`config.mk`:
```
export PLATFORM = ihp-sg13g2
export DESIGN_NAME = microsequencer
export DESIGN_NICKNAME = d
export VERILOG_FILES = /design/src/rtl/microsequencer.sv
export SDC_FILE = /design/constraint.sdc
export NUM_CORES = 1
export LEC_CHECK = 0
export BUFFER_PORTS_ARGS = -buffer_cell sg13g2_buf_4
export CAP_MARGIN = 10
export CORE_ASPECT_RATIO = 2
export CORE_UTILIZATION = 40
export CTS_CLUSTER_DIAMETER = 200
export DETAILED_ROUTE_END_ITERATION = 8
export SETUP_SLACK_MARGIN = 0.15
export SYNTH_ARGS = -nofsm -noshare
export SYNTH_HDL_FRONTEND = slang
export SYNTH_SLANG_ARGS = --single-unit
export TNS_END_PERCENT = 100
```
`constraint.sdc`:
```
create_clock -name clk -period 1.8 [get_ports clk]
set_input_delay 0.18 -clock clk [delete_from_list [all_inputs] [get_ports clk]]
set_output_delay 0.18 -clock clk [all_outputs]
set_load 0.1 [all_outputs]
```
`src/rtl/microsequencer.sv`:
```
`default_nettype none
// ============================================================================
// microsequencer : next-microstore-address generator with return stack
//                  and sticky sequencing-error flags.
// Rev 1.0
// ============================================================================
module microsequencer #(
  parameter int ADDR_W      = 7,
  parameter int ROM_LAST    = 95,
  parameter int STACK_DEPTH = 4
) (
  input  logic              clk,
  input  logic              reset,
  input  logic              stall,
  input  logic [2:0]        ns,
  input  logic [1:0]        cond_sel,
  input  logic              cond_inv,
  input  logic [ADDR_W-1:0] cr_addr,
  input  logic [ADDR_W-1:0] dispatch_addr,
  input  logic              moc,
  input  logic              cond_pass,
  input  logic              list_empty,
  output logic [ADDR_W-1:0] index,
  output logic              stack_err,
  output logic              addr_err
);

  localparam int c_SP_W = $clog2(STACK_DEPTH + 1);

  localparam logic [2:0] c_NS_DISPATCH = 3'b000;
  localparam logic [2:0] c_NS_FETCH    = 3'b001;
  localparam logic [2:0] c_NS_INCR     = 3'b010;
  localparam logic [2:0] c_NS_BRANCH   = 3'b011;
  localparam logic [2:0] c_NS_BR_DISP  = 3'b100;
  localparam logic [2:0] c_NS_CALL     = 3'b101;
  localparam logic [2:0] c_NS_RETURN   = 3'b110;
  localparam logic [2:0] c_NS_WAIT     = 3'b111;

  logic [ADDR_W-1:0] index_q, index_d;
  logic [c_SP_W-1:0] sp_q, sp_d;
  logic              stack_err_q, stack_err_d;
  logic              addr_err_q, addr_err_d;
  logic [ADDR_W-1:0] stack_q [STACK_DEPTH];

  logic              w_cond_raw;
  logic              w_cond;
  logic [ADDR_W-1:0] w_inc;
  logic [ADDR_W-1:0] w_pop_val;
  logic [ADDR_W-1:0] w_next;
  logic              w_push;
  logic              w_pop;
  logic              w_stk_fault;
  logic              w_addr_bad;
  logic              w_full;
  logic              w_empty;

  assign w_full  = (sp_q == c_SP_W'(STACK_DEPTH));
  assign w_empty = (sp_q == '0);
  assign w_inc   = index_q + ADDR_W'(1);

  always_comb begin
    w_cond_raw = 1'b1;
    case (cond_sel)
      2'b00:   w_cond_raw = moc;
      2'b01:   w_cond_raw = cond_pass;
      2'b10:   w_cond_raw = list_empty;
      default: w_cond_raw = 1'b1;
    endcase
    w_cond = w_cond_raw ^ cond_inv;
  end

  // Top-of-stack read: entry sp-1 holds the most recent push.
  always_comb begin
    w_pop_val = '0;
    for (int k = 0; k < STACK_DEPTH; k++) begin
      if (sp_q == c_SP_W'(k + 1)) begin
        w_pop_val = stack_q[k];
      end
    end
  end

  always_comb begin
    w_next      = index_q;
    w_push      = 1'b0;
    w_pop       = 1'b0;
    w_stk_fault = 1'b0;
    case (ns)
      c_NS_DISPATCH: w_next = dispatch_addr;
      c_NS_FETCH:    w_next = '0;
      c_NS_INCR:     w_next = w_inc;
      c_NS_BRANCH:   w_next = w_cond ? cr_addr : w_inc;
      c_NS_BR_DISP:  w_next = w_cond ? cr_addr : dispatch_addr;
      c_NS_CALL: begin
        w_next      = cr_addr;
        w_push      = !w_full;
        w_stk_fault = w_full;
      end
      c_NS_RETURN: begin
        w_next      = w_empty ? '0 : w_pop_val;
        w_pop       = !w_empty;
        w_stk_fault = w_empty;
      end
      c_NS_WAIT:     w_next = moc ? w_inc : index_q;
      default:       w_next = index_q;
    endcase
  end

  // Zero-extended compare keeps the check meaningful for any ROM_LAST.
  assign w_addr_bad = ({1'b0, w_next} > (ADDR_W + 1)'(ROM_LAST));

  always_comb begin
    index_d     = w_addr_bad ? '0 : w_next;
    sp_d        = sp_q;
    if (w_push) begin
      sp_d = sp_q + c_SP_W'(1);
    end else if (w_pop) begin
      sp_d = sp_q - c_SP_W'(1);
    end
    stack_err_d = stack_err_q | w_stk_fault;
    addr_err_d  = addr_err_q | w_addr_bad;
  end

  always_ff @(posedge clk or posedge reset) begin
    if (reset) begin
      index_q     <= '0;
      sp_q        <= '0;
      stack_err_q <= 1'b0;
      addr_err_q  <= 1'b0;
    end else if (!stall) begin
      index_q     <= index_d;
      sp_q        <= sp_d;
      stack_err_q <= stack_err_d;
      addr_err_q  <= addr_err_d;
    end
  end

  // Stack contents need no reset; only sp defines which entries are valid.
  always_ff @(posedge clk) begin
    if (!stall && w_push) begin
      for (int k = 0; k < STACK_DEPTH; k++) begin
        if (sp_q == c_SP_W'(k)) begin
          stack_q[k] <= w_inc;
        end
      end
    end
  end

  assign index     = index_q;
  assign stack_err = stack_err_q;
  assign addr_err  = addr_err_q;

endmodule
`default_nettype wire
```
==> out/metrics.cfg, run 1 <==
[clocking]
clk_latency_ps = 170
clkTransAtPathRegs_ps = 30
htreeDepth = 3
numCtsBuffers = 9
clock-sinks = 40
clock_path_buffers = 2
cts_tree = built
cts_root_buf = buf_8

[worst_setup_path]
cp.arrival_ps = 1530
critPathMaxStageDelay_ps = 240
worstPathRequired_ps = 1830
crit_buf_inv = 2
path_class = reg2reg
slowest_stage = dfrbpq_2
crit-reg2reg-capture = index[2]
worstPathCellList = and4_2 -> nand3_1 -> xor2_1 -> inv_1 -> a221oi_1 -> a22oi_1 -> buf_2 -> a221oi_1
timing.rr.start = index[0]
crit_fanout = 8
r2r_slack_ps = 300
startpoint_type = register
crit_family = compound AO/OA/AOI/OAI gates
path_common_cell = a221oi_1
crit_path_end_kind = register
ff2ff_path_depth = 8

[placement]
placed_cell_area_um2 = 5298
port_buffers = 34
dp_hpwl_um = 8750
place_ws_ps = 155.2
gp_congestion = 0.5386

[run_status]
status = complete, no violations

[die]
rows = 39
pin_count = 35
start_util_pct = 41.03
taps = 0
coreArea_um2 = 11040
die_y_um = 185.5
die_x_um = 110.2
die-area_um2 = 20450

[power_and_ir_drop]
p_sw_mw = 0.9978
vdd_drop_max_mv = 6.171
p_per_area_nw_per_um2 = 632.4
power.total_mw = 3.517
p_comb_share_pct = 28.3
power.leakage_nw = 367.8
clkPwrFrac_pct = 18.1
seqPwrFrac_pct = 53.6
switching_share_pct = 28.37
p_int_mw = 2.519

[logic_synthesis]
syn-cell-area_um2 = 4529
avgSynthCellArea_um2 = 14.80
yosysUniqueCellTypes = 29
ys_seq_elements = 40
seq_area_frac_synth_pct = 43.27
synth_warnings = 1
synthCells = 306

[route]
totalWireLength_um = 10550
wl_per_cell_um = 26.90
drc_errors = 0
routed-wl-metal3_um = 3369
metal2Wirelength_um = 6011
viasPerCell = 6.342
dr.pass1.iters = 5
ant_nets = 0
vias = 2486
drt_iter0_markers = 201
route.metal4.wl_um = 1163

[finish]
synthToLayoutAreaGrowth_pct = 22.80
stdcell_area_um2 = 5561
drive_above_1_share_pct = 14.54
nets = 414
antennaDiodeCount = 0

[timing]
finalSetupTns_ps = 0
post-route-min-period_ps = 1497
fmax_mhz = 668.1
setup_viol = 0
period_share_pct = 83.16
worst_pin_slew_ps = 311.7
slew-limit-headroom_pct = 87.57
rsz0062_at_grt = no
hold_viol_final = 0
maxSlewViolCount = 0
finalClockSkew_ps = 3.091
drv_fanout = 0
setup_ws_ps = 303.2

[min_path]
hold_class = in2reg
hold_depth = 3
hold_start = cr_addr[1]
whs_endpoint = index[1]

[global_route]
grt_pass1_vias = 2357
grt_antenna_before_repair = 0
grt_overflow_total = 0
grt_pass1_wl_um = 15930
grt_max_degree = 9
grt.total_usage_pct = 7.475

[job]
drv_cap = 0

-- registers in the layout (all words and copies together), names as in the netlist --
signal and flops:
sp_q 3, index 7, addr_err 1, stack_q 28
stack_err 1
-- worst max-delay path by stage --
stage,startpoint,to,slack [ps],cells after the start
floorplan,index[2],index[1],220,7
global placement,ns[0],addr_err,140,8
CTS,index[0],index[2],260,8
global route,index[0],index[2],190,8
finish,index[0],index[2],300,8
detailed placement,ns[0],addr_err,160,8
-- cells in the mapped netlist --
| library cell | n | area, um2 |
|---|---|---|
| a21o_1 | 7 | 88.91 |
| a21oi_1 | 31 | 281.2 |
| a221oi_1 | 15 | 217.7 |
| a22oi_1 | 14 | 151.9 |
| and2_1 | 13 | 117.9 |
| and3_1 | 2 | 25.40 |
| and4_1 | 2 | 29.03 |
| buf_1 | 18 | 130.6 |
| buf_2 | 2 | 18.14 |
| dfrbpq_1 | 40 | 1960 |
| inv_1 | 12 | 65.32 |
| mux2_1 | 11 | 199.6 |
| mux2_2 | 2 | 39.92 |
| nand2_1 | 21 | 152.4 |
| nand2b_1 | 4 | 36.29 |
| nand3_1 | 8 | 72.58 |
| nand3b_1 | 5 | 63.50 |
| nand4_1 | 1 | 10.89 |
| nor2_1 | 40 | 290.3 |
| nor2b_1 | 13 | 117.9 |
| nor3_1 | 3 | 27.22 |
| nor4_1 | 1 | 10.89 |
| o21ai_1 | 28 | 254.0 |
| or2_1 | 1 | 9.072 |
| or2_2 | 2 | 21.77 |
| or3_1 | 1 | 12.70 |
| tiehi | 1 | 7.258 |
| xnor2_1 | 4 | 58.06 |
| xor2_1 | 4 | 58.06 |
-- metal layers --
metal / vias up / global-route usage, % / part of all wire (%)
Metal5: - / 0 / 0
Metal4: 0 / 1.764 / 11
Metal3: 138 / 8.024 / 32
Metal2: 1091 / 22.43 / 57
Metal1: 1257 / - / -
-- logic make-up (layout without fill, tap and decap cells) --
group                     Yosys count  in the layout  synth area share (%)
DFF                                40             40                 43.27
and+or+nand+nor                   117            117                 22.04
muxes                              13             13                 5.289
AOI/OAI and AO/OA                  95             95                 21.95
other                               1             28                0.1603
buffers and inverters              32             91                 4.728
xor gates and xnor gates            8              8                 2.564
-- cell type report --
cell class	instances	area, um2
clock buffer	15	255.8
fill	670	5478
inverter	12	65.32
multi-input combinational	233	2351
sequential	40	1969
tie	28	203.2
timing repair buffer	64	716.7
-- placed cells by master (no fill, tap or decap), drive strengths merged --
cell type	instances
nand3	8
and4	2
nor2	40
mux2	13
a21oi	31
or3	1
o21ai	28
and3	2
nand4	1
nand2	21
xor2	4
nand3b	5
a221oi	15
a21o	7
inv	12
or2	3
nor4	1
buf	79
dfrbpq	40
nand2b	4
nor3	3
and2	13
tiehi	28
a22oi	14
nor2b	13
xnor2	4
-- worst reg2reg max path, stage by stage, from the launching register on --
cell and delay [ps]:
dfrbpq_2 240, and4_2 230, nand3_1 110, xor2_1 110
inv_1 50, a221oi_1 220, a22oi_1 110, buf_2 140
a221oi_1 150
-- power by group through the flow --
stage | Combinational [mW] | Sequential, mW | Clock [mW]
5_1_grt | 1.08 | 1.93 | 0.688
3_5_place_dp | 0.987 | 1.90 | 0
2_1_floorplan | 0.554 | 2.01 | 0
6_report | 0.994 | 1.88 | 0.638
4_1_cts | 0.992 | 1.89 | 0.651
3_3_place_gp | 0.973 | 1.89 | 0
-- timing repair --
item,CTS,global route
endpoints found under the setup margin,0,2
gates resized for setup,0,4
hold buffers,0,0
setup buffers,0,0
-- metrics by stage --
stage          cells  hold slack, ps  utilization [%]
2_1_floorplan    333           279.4                -
3_3_place_gp     377           281.4            47.99
3_5_place_dp     377           279.3            47.99
4_1_cts          392           196.6            50.31
5_1_grt          392           205.3            50.38
6_report         392           205.4            50.38
(Power assumes the default switching activity.)
==> inputs of run 2 (changes only) <==
- clock period: 1.8 -> 1.3 ns (I/O delays scaled with it)
==> out/metrics.cfg, run 2 (synthesized netlist as in run 1, its figures left out) <==
[run_status]
status = finished with violations
violations = setup timing

[route]
vias = 2646
routed-wl-metal3_um = 3436
wl_per_cell_um = 24.07
route.metal4.wl_um = 1229
metal2Wirelength_um = 6144
dr.pass1.iters = 4
viasPerCell = 5.893
drt_iter0_markers = 210
ant_nets = 0
totalWireLength_um = 10810
drc_errors = 0

[power_and_ir_drop]
power.total_mw = 5.033
power.leakage_nw = 339.8
vdd_drop_max_mv = 9.420
p_per_area_nw_per_um2 = 826.0

[global_route]
grt.busiest_layer = Metal2
grt_pass1_vias = 2570
grt_use_metal2_pct = 23.07
grt_antenna_before_repair = 0
metal4_usage_pct = 2.073
grt_pass1_wl_um = 17140
gr-usage-metal3_pct = 8.707
grt_max_degree = 9
grt_overflow_total = 0
grt.total_usage_pct = 7.875

[finish]
layout_common_cells = buf_1 (80), nor2_1 (40), buf_4 (37)
top_register = stack_q
num-fill-cells = 645
nets = 470
drive_above_1_share_pct = 17.15
synthToLayoutAreaGrowth_pct = 34.54
antennaDiodeCount = 0
largest_reg_flops = 28
stdcell_area_um2 = 6093
mostFrequentLayoutCell = buf_1

[timing]
period_share_pct = 103.4
maxSlewViolCount = 0
slew-limit-headroom_pct = 90.99
hold_viol_final = 0
setup_ws_ps = -43.93
setup_viol = 3
finalClockSkew_ps = 2.687
hold_ws_ps = 140.1
fmax_mhz = 744.1
worst_pin_slew_ps = 225.8
rsz0062_at_grt = yes
drv_fanout = 0
post-route-min-period_ps = 1344

[clocking]
clock_path_buffers = 2
cts_tree = built
cts_root_buf = buf_8
htreeDepth = 3
clk_latency_ps = 170
ctsHoldBuffers = 0
clkTransAtPathRegs_ps = 30
clock-sinks = 40
numCtsBuffers = 9

[worst_setup_path]
path_class = reg2reg
crit_buf_inv = 2
crit_fanout = 6
worstPathRequired_ps = 1330
ff2ff_path_depth = 8
worstPathCellList = and4_2 -> nand3_1 -> xor2_1 -> inv_1 -> a221oi_1 -> a22oi_1 -> buf_8 -> a221oi_1
critPathMaxStageDelay_ps = 220
crit_family = compound AO/OA/AOI/OAI gates
crit_path_end_kind = register
startpoint_type = register
cp.arrival_ps = 1380
path_depth = 8
slowest_stage = and4_2
path_common_cell = a221oi_1

[die]
start_util_pct = 41.03
die_x_um = 110.2
rows = 39
die-area_um2 = 20450
taps = 0
die_y_um = 185.5
coreArea_um2 = 11040
pin_count = 35

[placement]
port_buffers = 34
placed_cell_area_um2 = 5724
gp_congestion = 0.5538
place_ws_ps = -201.2
dp_hpwl_um = 9074

[job]
drv_cap = 0

[min_path]
hold_depth = 3
hold_class = in2reg

## run 2: final timing paths
check,end,startpoint,slack [ps]
worst min register to register,addr_err,addr_err,290
worst max register to register,index[2],index[0],-40
max in group asynchronous,sp_q[2],reset,830
worst min-delay path,index[2],cr_addr[2],140
min in group asynchronous,stack_err,reset,250
worst max-delay path,index[2],index[0],-40
## run 2: routing by layer
metal	vias to the layer above	share of wire, %
Metal5	-	0
Metal4	0	11
Metal3	110	32
Metal2	1165	57
Metal1	1371	-
## run 2: tightest hold or removal path, cell delays in order
cell and delay (ps):
buf_4 60, nand2_1 30, a221oi_1 60
## run 2: power by group
group          internal (mW)  switching (mW)  total, mW
clock network          0.568           0.330      0.899
registers               2.38           0.200       2.58
logic                  0.650           0.904       1.55
## run 2: stage by stage
step	instances	utilization (%)	TNS, ps
5_1_grt	449	55.19	-704.8
6_report	449	55.19	-109.5
4_1_cts	444	54.60	-144.1
3_5_place_dp	425	51.86	-1292
2_1_floorplan	333	-	-1635
3_3_place_gp	425	51.86	-1102
## run 2: timing repair
item,CTS,global route
setup buffers,3,5
endpoints found under the setup margin,9,34
pin swaps,3,9
resized for setup,7,7
cloned,0,0
## run 2: area by class of cell
type	instances	area, um2	share of cell area, %
clock buffers	16	263.1	4.318
inverters	12	65.32	1.072
multi-input cells	233	2390	39.22
flip-flops and latches	40	1970	32.34
tie cells	28	203.2	3.335
repair buffers	120	1201	19.71
==> inputs of run 3 (changes only) <==
- BUFFER_PORTS_ARGS: -buffer_cell sg13g2_buf_4 -> unset
- DONT_BUFFER_PORTS: unset -> 1
==> out/metrics.cfg, run 3 (synthesized netlist as in run 1, its figures left out) <==
[run_status]
status = finished with violations
violations = setup timing

[global_route]
grt_pass1_wl_um = 15780
grt.total_usage_pct = 7.241
grt.busiest_layer = Metal2
grt_pass1_vias = 2402
metal4_usage_pct = 1.358
grt_overflow_total = 0
grt_antenna_before_repair = 0
gr-usage-metal3_pct = 8.322
grt_max_degree = 20
grt_use_metal2_pct = 21.33

[worst_setup_path]
crit-reg2reg-capture = index[3]
path_class = reg2reg
r2r_slack_ps = -40
ff2ff_path_depth = 7
crit_path_end_kind = register
startpoint_type = register
cp.arrival_ps = 1390
worstPathRequired_ps = 1360
timing.rr.start = index[2]
crit_fanout = 5
critPathLaunch = index[2]

[finish]
multiInputGateArea_um2 = 2375
seq_area_um2 = 1970
nets = 419
top_register = stack_q
drive_above_1_share_pct = 10.08
layout_common_cells = buf_1 (62), nor2_1 (40), dfrbpq_1 (34)
num-fill-cells = 701
fin_util_pct = 49.18
stdcell_area_um2 = 5429
largest_reg_flops = 28
synthToLayoutAreaGrowth_pct = 19.87
antennaDiodeCount = 0
mostFrequentLayoutCell = buf_1

[timing]
worst_pin_slew_ps = 422.2
hold_ws_ps = 54.96
post-route-min-period_ps = 1335
maxSlewViolCount = 0
period_share_pct = 102.7
setup_viol = 3
slew-limit-headroom_pct = 83.16
rsz0062_at_grt = yes
hold_viol_final = 0
drv_fanout = 0
finalClockSkew_ps = 3.367
setup_ws_ps = -35.40
fmax_mhz = 748.8

[power_and_ir_drop]
power.leakage_nw = 366.4
power.total_mw = 4.868
vdd_drop_max_mv = 9.978
p_per_area_nw_per_um2 = 896.7

[route]
vias = 2474
totalWireLength_um = 10090
ant_nets = 0
drc_errors = 0
viasPerCell = 6.232
drt_iter0_markers = 191
dr.pass1.iters = 4
wl_per_cell_um = 25.41

[min_path]
hold_depth = 2
whs_endpoint = index[3]
hold_class = in2reg
hold_start = stall

[placement]
gp_congestion = 0.5367
dp_hpwl_um = 8259
place_ws_ps = -146.0
port_buffers = 0
placed_cell_area_um2 = 5086

[die]
die-area_um2 = 20450
coreArea_um2 = 11040
pin_count = 35
start_util_pct = 41.03
taps = 0
rows = 39
die_y_um = 185.5
die_x_um = 110.2

[clocking]
clock-sinks = 40
numCtsBuffers = 9
clk_latency_ps = 170
cts_root_buf = buf_8
cts_tree = built
htreeDepth = 3
clock_path_buffers = 2
clkTransAtPathRegs_ps = 30

[job]
drv_cap = 0

## run 3: layout make-up
class	instances	area share [%]
Tie cell	28	3.743
Sequential cell	40	36.30
Inverter	12	1.203
Multi-Input combinational cell	233	43.75
Clock buffer	15	4.713
Timing Repair Buffer	69	10.29
## run 3: metrics by stage
| step | cells | TNS (ps) |
|---|---|---|
| finish | 397 | -91.96 |
| global route | 397 | -914.1 |
| CTS | 395 | -78.25 |
| detailed placement | 377 | -566.6 |
| global placement | 377 | -496.9 |
| floorplan | 333 | -1635 |
## run 3: critical path, cell delays in order, from the launching register on
cell and delay, ps:
dfrbpq_2 180, buf_2 240, nand2_1 120, xor2_1 160, o21ai_1 90, a221oi_1 190
a21o_1 170, o21ai_1 60
## run 3: worst max path at each step
stage                           to  slack [ps]  cells after the start
after floorplan           index[1]        -260                      7
after global placement    index[6]        -160                      8
after detailed placement  index[5]        -150                      8
after CTS                 index[2]         -30                      8
after global routing      index[2]        -170                      8
final                     index[3]         -40                      7
## run 3: repair_timing
item                                    4_1_cts  5_1_grt
pin swaps                                     6        6
hold buffers                                  0        0
endpoints found under the setup margin       12       23
gates resized for setup                       7        5
setup buffers                                 3        2
## run 3: routing by layer
metal | routed length [um] | vias to the layer above | part of all wire [%]
Metal1 | - | 1264 | -
Metal2 | 5616 | 1087 | 56
Metal3 | 3332 | 123 | 33
Metal4 | 1139 | 0 | 11
Metal5 | 0 | - | 0
## run 3: where the power goes
| part | total (mW) | switching (mW) | internal [mW] |
|---|---|---|---|
| Clock | 0.888 | 0.328 | 0.559 |
| Combinational | 1.41 | 0.870 | 0.539 |
| Sequential | 2.57 | 0.192 | 2.38 |
